File: src/rtl/hazard_ctrl.sv
// Pipeline hazard/stall controller: load-use and ID-branch operand stalls, mul/div front-end freeze, branch flush.
// Optional stall-cycle counter enabled by defining HAZARD_STALL_CNT_EN.
module hazard_ctrl #(
    parameter int MD_LATENCY = 32,
    parameter int CNT_W      = 6
) (
    input  logic        clk,
    input  logic        rst_n,
    input  logic [4:0]  id_rs,
    input  logic [4:0]  id_rt,
    input  logic        id_use_rt,
    input  logic        id_branch,
    input  logic        id_taken,
    input  logic        ex_memread,
    input  logic        ex_regwrite,
    input  logic [4:0]  ex_rd,
    input  logic        mem_memread,
    input  logic [4:0]  mem_rd,
    input  logic        md_start,
    output logic        pc_we,
    output logic        ifid_we,
    output logic        ifid_flush,
    output logic        idex_flush,
    output logic        idex_we,
    output logic        exmem_bubble,
    output logic        md_busy,
    output logic        md_done,
    output logic [31:0] stall_count
);

    typedef enum logic [0:0] {
        RUN     = 1'b0,
        MD_WAIT = 1'b1
    } state_t;

    localparam logic [CNT_W-1:0] CNT_INIT = CNT_W'(MD_LATENCY - 2);
    localparam logic [CNT_W-1:0] CNT_ONE  = CNT_W'(1);
    localparam logic [CNT_W-1:0] CNT_ZERO = '0;

    state_t           state_r;
    logic [CNT_W-1:0] cnt_r;
    logic             lu_s;
    logic             br_ex_s;
    logic             br_mem_s;
    logic             hz_s;

    // Register 0 is hard-wired, so it never creates a dependency.
    function automatic logic reg_match(input logic [4:0] dst, input logic [4:0] src);
        return (dst != 5'd0) && (dst == src);
    endfunction

    // Hazard detection terms.
    always_comb begin
        lu_s     = ex_memread && (reg_match(ex_rd, id_rs) || (id_use_rt && reg_match(ex_rd, id_rt)));
        br_ex_s  = id_branch && ex_regwrite && (reg_match(ex_rd, id_rs) || reg_match(ex_rd, id_rt));
        br_mem_s = id_branch && mem_memread && (reg_match(mem_rd, id_rs) || reg_match(mem_rd, id_rt));
        hz_s     = lu_s || br_ex_s || br_mem_s;
    end

    // Pipeline control outputs; mul/div freeze outranks hazards, hazards outrank the branch flush.
    always_comb begin
        pc_we        = 1'b1;
        ifid_we      = 1'b1;
        ifid_flush   = 1'b0;
        idex_flush   = 1'b0;
        idex_we      = 1'b1;
        exmem_bubble = 1'b0;
        md_busy      = 1'b0;
        md_done      = 1'b0;
        case (state_r)
            RUN: begin
                if (md_start) begin
                    pc_we        = 1'b0;
                    ifid_we      = 1'b0;
                    idex_we      = 1'b0;
                    exmem_bubble = 1'b1;
                    md_busy      = 1'b1;
                end else if (hz_s) begin
                    pc_we      = 1'b0;
                    ifid_we    = 1'b0;
                    idex_flush = 1'b1;
                end else if (id_taken) begin
                    ifid_flush = 1'b1;
                end else begin
                    pc_we = 1'b1;
                end
            end
            MD_WAIT: begin
                pc_we   = 1'b0;
                ifid_we = 1'b0;
                idex_we = 1'b0;
                md_busy = 1'b1;
                // On the final cycle the result is allowed through to MEM.
                if (cnt_r == CNT_ZERO) begin
                    md_done      = 1'b1;
                    exmem_bubble = 1'b0;
                end else begin
                    exmem_bubble = 1'b1;
                end
            end
            default: begin
                pc_we = 1'b1;
            end
        endcase
    end

    // Mul/div sequencing FSM and latency down-counter.
    always_ff @(posedge clk or negedge rst_n) begin
        if (!rst_n) begin
            state_r <= RUN;
            cnt_r   <= CNT_ZERO;
        end else begin
            case (state_r)
                RUN: begin
                    if (md_start) begin
                        state_r <= MD_WAIT;
                        cnt_r   <= CNT_INIT;
                    end else begin
                        state_r <= RUN;
                        cnt_r   <= cnt_r;
                    end
                end
                MD_WAIT: begin
                    if (cnt_r == CNT_ZERO) begin
                        state_r <= RUN;
                        cnt_r   <= CNT_ZERO;
                    end else begin
                        state_r <= MD_WAIT;
                        cnt_r   <= cnt_r - CNT_ONE;
                    end
                end
                default: begin
                    state_r <= RUN;
                    cnt_r   <= CNT_ZERO;
                end
            endcase
        end
    end

`ifdef HAZARD_STALL_CNT_EN
    logic [31:0] stall_cnt_r;

    // Saturating count of cycles in which the PC is held.
    always_ff @(posedge clk or negedge rst_n) begin
        if (!rst_n) begin
            stall_cnt_r <= 32'd0;
        end else if (!pc_we && (stall_cnt_r != 32'hFFFF_FFFF)) begin
            stall_cnt_r <= stall_cnt_r + 32'd1;
        end else begin
            stall_cnt_r <= stall_cnt_r;
        end
    end

    assign stall_count = stall_cnt_r;
`else
    assign stall_count = 32'd0;
`endif

endmodule

File: config.mk
export PLATFORM = ihp-sg13g2
export DESIGN_NAME = hazard_ctrl
export DESIGN_NICKNAME = d
export VERILOG_FILES = /design/src/rtl/hazard_ctrl.sv
export SDC_FILE = /design/constraint.sdc
export NUM_CORES = 1
export LEC_CHECK = 0
export BUFFER_PORTS_ARGS = -buffer_cell sg13g2_buf_4
export CAP_MARGIN = 15
export CORE_AREA = 18 18 81 84
export DETAILED_ROUTE_END_ITERATION = 10
export DIE_AREA = 0 0 99 102
export PLACE_DENSITY = 0.69
export SYNTH_ARGS = -nofsm -noshare
export SYNTH_HDL_FRONTEND = slang
export SYNTH_SLANG_ARGS = --single-unit
File: constraint.sdc
create_clock -name clk -period 1.5 [get_ports clk]
set_clock_uncertainty 0.2 [all_clocks]
set_input_delay 0.15 -clock clk [delete_from_list [all_inputs] [get_ports clk]]
set_output_delay 0.15 -clock clk [all_outputs]
set_load 0.02 [all_outputs]
==> flow_metrics.env, run 1 <==
export IMPL_drive_above_1_share_pct=26.97
export IMPL_nets=182
export IMPL_yosys_area_top_type_share_pct=25.37
export IMPL_worstPathMaxFanout=4
export IMPL_worstMarginPinSlew_ns=0.2188
export IMPL_worstPathBufferInverterCount=1
export IMPL_internal_power_w=0.0005950
export IMPL_taps=0
export IMPL_highest_layer="Metal4"
export IMPL_grt_pass1_wl_mm=5.673
export IMPL_power_density_nw_per_um2=475.2
export IMPL_grt_setup_unrepaired="false"
export IMPL_clk_pin_slew_ns=0.05
export IMPL_core_sq_um=4010
export IMPL_fin_util_pct=47.78
export IMPL_ys_ff_latch=7
export IMPL_gr_usage_all_layers_pct=5.267
export IMPL_synth_compound_area_share_pct=11.68
export IMPL_clockBufferDepth=2
export IMPL_yosysSeqAreaShare_pct=25.37
export IMPL_ant_nets=0
export IMPL_chipHeight_um=102
export IMPL_antenna_found_initial=0
export IMPL_initial_core_util_pct=33.71
export IMPL_clk_latency_ns=0.16
export IMPL_hold_path_class="primary input to flop"
export IMPL_synth_top_area_cell="dfrbpq_1"
export IMPL_synth_xor_area_share_pct=21.48
export IMPL_slew_headroom_pct=91.27
export IMPL_status="completed"
export IMPL_synth_area_sq_um=1352
export IMPL_cp_slowest_cell="dfrbpq_1"
export IMPL_synth_area_mux_share_pct=0
export IMPL_period_needed_ns=1.368
export IMPL_io_buffers=36
export IMPL_metal2Wirelength_mm=2.194
export IMPL_avgRoutedWirePerCell_um=24.75
export IMPL_fin_crit_sh_pct=91.19
export IMPL_end_kind="primary output"
export IMPL_die_area_sq_um=10100
export IMPL_cts_max_level=1
export IMPL_p_comb_share_pct=43.6
export IMPL_drv_fanout=0
export IMPL_drcViolationCount=0
export IMPL_cts_tree="built"
export IMPL_syn_avg_cell_area_sq_um=12.07
export IMPL_irDropWorstVdd_uv=2531
export IMPL_hold_path_depth=3
export IMPL_max_freq_ghz=0.7311
export IMPL_syn2layout_area_growth_pct=41.75
export IMPL_worstPathArrival_ns=1.02
export IMPL_wl_metal4_um=137
export IMPL_grt_remaining_overflow=0
export IMPL_pwr_share_clk_pct=9.7
export IMPL_row_count=17
export IMPL_dp_hpwl_mm=3.397
export IMPL_finalHoldViolations=0
export IMPL_slowest_delay_ns=0.22
export IMPL_synth_ff_type="dfrbpq_1"
export IMPL_worst_setup_path_start_kind="flop"
export IMPL_drt_initial_drc_count=35
export IMPL_ys_warn_count=1
export IMPL_crit_chain="nor2_2 > nand3b_1 > nor4_2 > nor2_1 > buf_4"
export IMPL_regToRegStartpoint="cnt_r[0]"
export IMPL_final_max_slew_viol_count=0
export IMPL_synth_common_cells="buf_1 (33), xnor2_1 (13), a21oi_1 (9)"
export IMPL_wirelength_mm=3.762
export IMPL_leakage_nw=143.2
export IMPL_synth_simple_area_share_pct=21.21
export IMPL_maxCapViolCount=0
export IMPL_drt_vias_per_instance=4.954
export IMPL_min_to="cnt_r[3]"
export IMPL_dr_pass1_iters=4
export IMPL_die_w_um=99
export IMPL_worstHoldStart="md_start"
export IMPL_cts_root_buffer="buf_2"
export IMPL_routabilityCongestion=0.5751
export IMPL_wl_metal3_mm=1.429
export IMPL_synth_comb_area_leader="XOR/XNOR gates"
export IMPL_yosysUniqueCellTypes=23
export IMPL_io_pins=69
export IMPL_vias=753
export IMPL_r2r_cells=6
export IMPL_synth_cells=112
export IMPL_synth_area_leaders="dfrbpq_1 (25%), buf_1 (18%), xnor2_1 (14%)"
export IMPL_rrSetupSlack_ns=0.36
export IMPL_grt_max_degree=8
export IMPL_p_switching_w=0.0003153
export IMPL_cts_sinks=7
export IMPL_cp_required_ns=1.15
export IMPL_yosysMostFrequentCell="buf_1"
export IMPL_diodes=0
export IMPL_p_seq_share_pct=46.7
export IMPL_grt_pass1_vias=786
export IMPL_swShare_pct=34.63
export IMPL_setup_tns_ns=0
export IMPL_setup_viol=0
export IMPL_cp_top_family="simple AND/OR/NAND/NOR gates"
export IMPL_worst_setup_path_type="flop to primary output"
export IMPL_cts_made_buffers=3
export IMPL_r2r_end="cnt_r[4]"
[per-stage QoR]
step                      power (W)  hold WS [ns]  area, sq um  worst slack [ns]  instances
after floorplan           0.0006664       0.04701         1577            0.2082        143
after global placement    0.0008052        0.1081         1867            0.2410        147
after detailed placement  0.0008191        0.1198         1867            0.2276        147
after CTS                 0.0009073      0.004027         1900            0.1487        151
after global routing      0.0009773       0.05316         1916           0.01045        152
final                     0.0009105       0.04709         1916            0.1322        152
[flip-flops by register name, indices dropped and copies added (netlist names)]
register / cells
state_r: 1
cnt_r: 6
[how the worst max path moves through the flow]
stage                        start           end  slack (ns)  cells past startpoint
final                     cnt_r[0]  exmem_bubble        0.13                      5
after global routing      cnt_r[0]  exmem_bubble        0.01                      5
after CTS                 cnt_r[0]  exmem_bubble        0.15                      5
after detailed placement  id_rt[4]    idex_flush        0.23                      7
after global placement    id_rt[4]    idex_flush        0.24                      7
after floorplan           cnt_r[0]       state_r        0.21                      4
[metal layers]
layer | GRT usage, % | up-vias
Metal5 | 0 | -
Metal4 | 0.2351 | 0
Metal2 | 14.76 | 333
Metal1 | - | 398
Metal3 | 6.912 | 22
[power groups by stage]
stage                     clock network (W)  logic (W)  registers [W]
after floorplan                           0   0.000253       0.000413
after global placement                    0   0.000383       0.000423
after detailed placement                  0   0.000392       0.000427
after CTS                         0.0000891   0.000394       0.000424
after global routing              0.0000977   0.000446       0.000434
final                             0.0000884   0.000397       0.000425
[worst register-to-register path: cells and delay by family (launching register included)]
family | cells | stage delay (ns)
AND/OR/NAND/NOR | 5 | 0.46
buffers and inverters | 1 | 0.14
flip-flops | 1 | 0.22
[placed cells by master (no fill, tap or decap)]
| cell | synthesis | layout |
|---|---|---|
| dfrbpq_1 | 7 | 7 |
| dlygate4sd3_1 | 0 | 1 |
| nand3_1 | 5 | 5 |
| nor2_2 | 1 | 1 |
| and3_1 | 1 | 1 |
| buf_2 | 0 | 3 |
| tielo | 1 | 32 |
| inv_1 | 5 | 6 |
| nor4_2 | 1 | 1 |
| nand2_1 | 5 | 5 |
| nand3b_1 | 1 | 1 |
| buf_4 | 0 | 36 |
| a21o_1 | 1 | 1 |
| xnor2_1 | 13 | 13 |
| xor2_1 | 7 | 7 |
| a21oi_1 | 9 | 9 |
| nor2_1 | 3 | 3 |
| or4_1 | 1 | 1 |
| nor3_1 | 5 | 5 |
| or2_1 | 1 | 1 |
| and4_1 | 1 | 1 |
| o21ai_1 | 7 | 7 |
| nand2b_1 | 1 | 1 |
| nand4_1 | 1 | 1 |
| buf_1 | 33 | 1 |
| nor4_1 | 2 | 2 |
[cell type report]
cell class | instances | area (sq um)
Multi-Input combinational cell | 66 | 734.8
Clock buffer | 3 | 27.22
Clock inverter | 1 | 5.443
Inverter | 5 | 27.22
Timing Repair Buffer | 38 | 546.1
Sequential cell | 7 | 342.9
Tie cell | 32 | 232.2
Fill cell | 244 | 2094
[cell families after synthesis]
logic type,after synthesis
buffers and inverters,38
AND/OR/NAND/NOR,29
XOR/XNOR,20
AO/OA/AOI/OAI,17
flip-flops,7
other,1
[what timing repair did]
action	4_1_cts	5_1_grt
hold buffers	0	1
resized for setup	0	0
hold endpoints to repair	0	4
setup buffers	0	0
(Power assumes the default switching activity.)
==> run 2, diff against run 1 <==
Settings changed: HOLD_SLACK_MARGIN set to 0.12.
==> run 2 against run 1 <==
  * Sequential cell count did not move
  * First-iteration DRC count rose by 37%
  * Global-route usage rose by 0.083 points
  * Via count rose by 1.5%
  * Sequential share of layout area fell by 0.15 points
  * Cell count rose by 0.66%
  * Sequential power barely moved
  * Cell area rose by 0.85%
  * Utilization rose by 0.41 points
  * Clock-buffer cell count did not move
  * Critical path type unchanged
  * Critical endpoint unchanged
  * Highest routed layer unchanged
==> flow_metrics.env, run 2 (same netlist as run 1, synthesis figures left out) <==
export IMPL_status="completed"
export IMPL_cts_tree="built"
export IMPL_hold_path_depth=1
export IMPL_io_buffers=36
export IMPL_slowest_delay_ns=0.22
export IMPL_grt_max_degree=8
export IMPL_p_comb_share_pct=43.8
export IMPL_wirelength_mm=3.800
export IMPL_worst_setup_path_start_kind="flop"
export IMPL_most_common_layout_cells="buf_4 (36), tielo (32), xnor2_1 (13), a21oi_1 (9)"
export IMPL_ctsResizeCount=0
export IMPL_worstPathArrival_ns=1.02
export IMPL_period_needed_ns=1.374
export IMPL_chipHeight_um=102
export IMPL_max_flop_register="cnt_r"
export IMPL_drcViolationCount=0
export IMPL_vias=764
export IMPL_max_freq_ghz=0.7276
export IMPL_final_common_cell="buf_4"
export IMPL_row_count=17
export IMPL_cts_sinks=7
export IMPL_drive_above_1_share_pct=26.80
export IMPL_clockBufferDepth=2
export IMPL_p_seq_share_pct=46.5
export IMPL_dr_pass1_iters=4
export IMPL_cts_hold_buf=2
export IMPL_ant_nets=0
export IMPL_fin_crit_sh_pct=91.63
export IMPL_initial_core_util_pct=33.71
export IMPL_worstPathMaxFanout=4
export IMPL_cts_made_buffers=3
export IMPL_pwr_share_clk_pct=9.7
export IMPL_cts_root_buffer="buf_2"
export IMPL_die_w_um=99
export IMPL_drt_vias_per_instance=4.993
export IMPL_drv_fanout=0
export IMPL_clk_latency_ns=0.16
export IMPL_final_max_slew_viol_count=0
export IMPL_routabilityCongestion=0.5751
export IMPL_worstHoldStart="cnt_r[2]"
export IMPL_setup_tns_ns=0
export IMPL_postCtsSetupRepairBufs=0
export IMPL_worstMarginPinSlew_ns=0.2210
export IMPL_leakage_nw=142.0
export IMPL_cp_required_ns=1.15
export IMPL_syn2layout_area_growth_pct=42.95
export IMPL_largest_reg_flops=6
export IMPL_final_cells=153
export IMPL_io_pins=69
export IMPL_fin_util_pct=48.19
export IMPL_internal_power_w=0.0005965
export IMPL_swShare_pct=34.77
export IMPL_end_kind="primary output"
export IMPL_cp_slowest_cell="dfrbpq_1"
export IMPL_clk_pin_slew_ns=0.05
export IMPL_critPathLaunch="cnt_r[0]"
export IMPL_maxCapViolCount=0
export IMPL_grt_pass1_wl_mm=5.767
export IMPL_core_sq_um=4010
export IMPL_die_area_sq_um=10100
export IMPL_grt_setup_unrepaired="false"
export IMPL_rrSetupSlack_ns=0.36
export IMPL_antenna_found_initial=0
export IMPL_irDropWorstVdd_uv=2539
export IMPL_setup_viol=0
export IMPL_grt_pass1_vias=795
export IMPL_avgRoutedWirePerCell_um=24.84
export IMPL_p_switching_w=0.0003181
export IMPL_grt_remaining_overflow=0
export IMPL_dp_hpwl_mm=3.397
export IMPL_crit_chain="nor2_2 > nand3b_1 > nor4_2 > nor2_1 > buf_4"
export IMPL_r2r_cells=6
export IMPL_power_density_nw_per_um2=473.4
export IMPL_reg_top3="cnt_r: 6 flops, state_r: 1 flops"
export IMPL_gr_usage_all_layers_pct=5.350
export IMPL_diodes=0
export IMPL_drt_initial_drc_count=48
export IMPL_worst_setup_path_type="flop to primary output"
export IMPL_slew_headroom_pct=91.19
export IMPL_hold_path_class="flop to flop"
export IMPL_regToRegStartpoint="cnt_r[0]"
export IMPL_finalPower_w=0.0009147
export IMPL_r2r_end="cnt_r[4]"
export IMPL_taps=0
export IMPL_cts_max_level=1
export IMPL_nets=183
export IMPL_finalHoldViolations=0
export IMPL_min_to="cnt_r[2]"
export IMPL_placed_cells=147
[run 2: cell type report]
class	instances	area, sq um
fill	245	2077
clock inverter	1	5.443
multi-input combinational	66	734.8
inverter	5	27.22
timing repair buffer	39	562.5
clock buffer	3	27.22
sequential	7	342.9
tie	32	232.2
[run 2: worst max-delay path, delay by kind of cell, from the launching register on]
| kind | cells | cell delay (ns) |
|---|---|---|
| buffers and inverters | 1 | 0.11 |
| flip-flops | 1 | 0.22 |
| AND/OR/NAND/NOR | 4 | 0.54 |
[run 2: how the worst max path moves through the flow]
| stage | end | slack, ns | cells after the start |
|---|---|---|---|
| 2_1_floorplan | state_r | 0.21 | 4 |
| 3_3_place_gp | idex_flush | 0.24 | 7 |
| 3_5_place_dp | idex_flush | 0.23 | 7 |
| 4_1_cts | exmem_bubble | 0.15 | 5 |
| 5_1_grt | exmem_bubble | 0.001 | 5 |
| 6_report | exmem_bubble | 0.13 | 5 |
[run 2: power groups by stage]
stage                     registers [W]  clock network (W)  logic [W]
after global placement         0.000423                  0   0.000383
after detailed placement       0.000427                  0   0.000392
after global routing           0.000434          0.0000977   0.000449
after CTS                      0.000424          0.0000891   0.000397
after floorplan                0.000413                  0   0.000253
final                          0.000425          0.0000888   0.000401
[run 2: layer usage]
layer | GRT usage [%] | vias to the layer above | routed length [um]
Metal4 | 0.2351 | 0 | 147
Metal5 | 0 | - | 0
Metal1 | - | 402 | -
Metal3 | 6.949 | 28 | 1418
Metal2 | 15.09 | 334 | 2234
[run 2: per-stage QoR]
stage	area [sq um]	hold WS, ns	setup slack, ns
finish	1932	0.1350	0.1256
global route	1932	0.1569	0.001482
CTS	1932	0.1336	0.1487
detailed placement	1867	0.1198	0.2276
global placement	1867	0.1081	0.2410
floorplan	1577	0.04701	0.2082
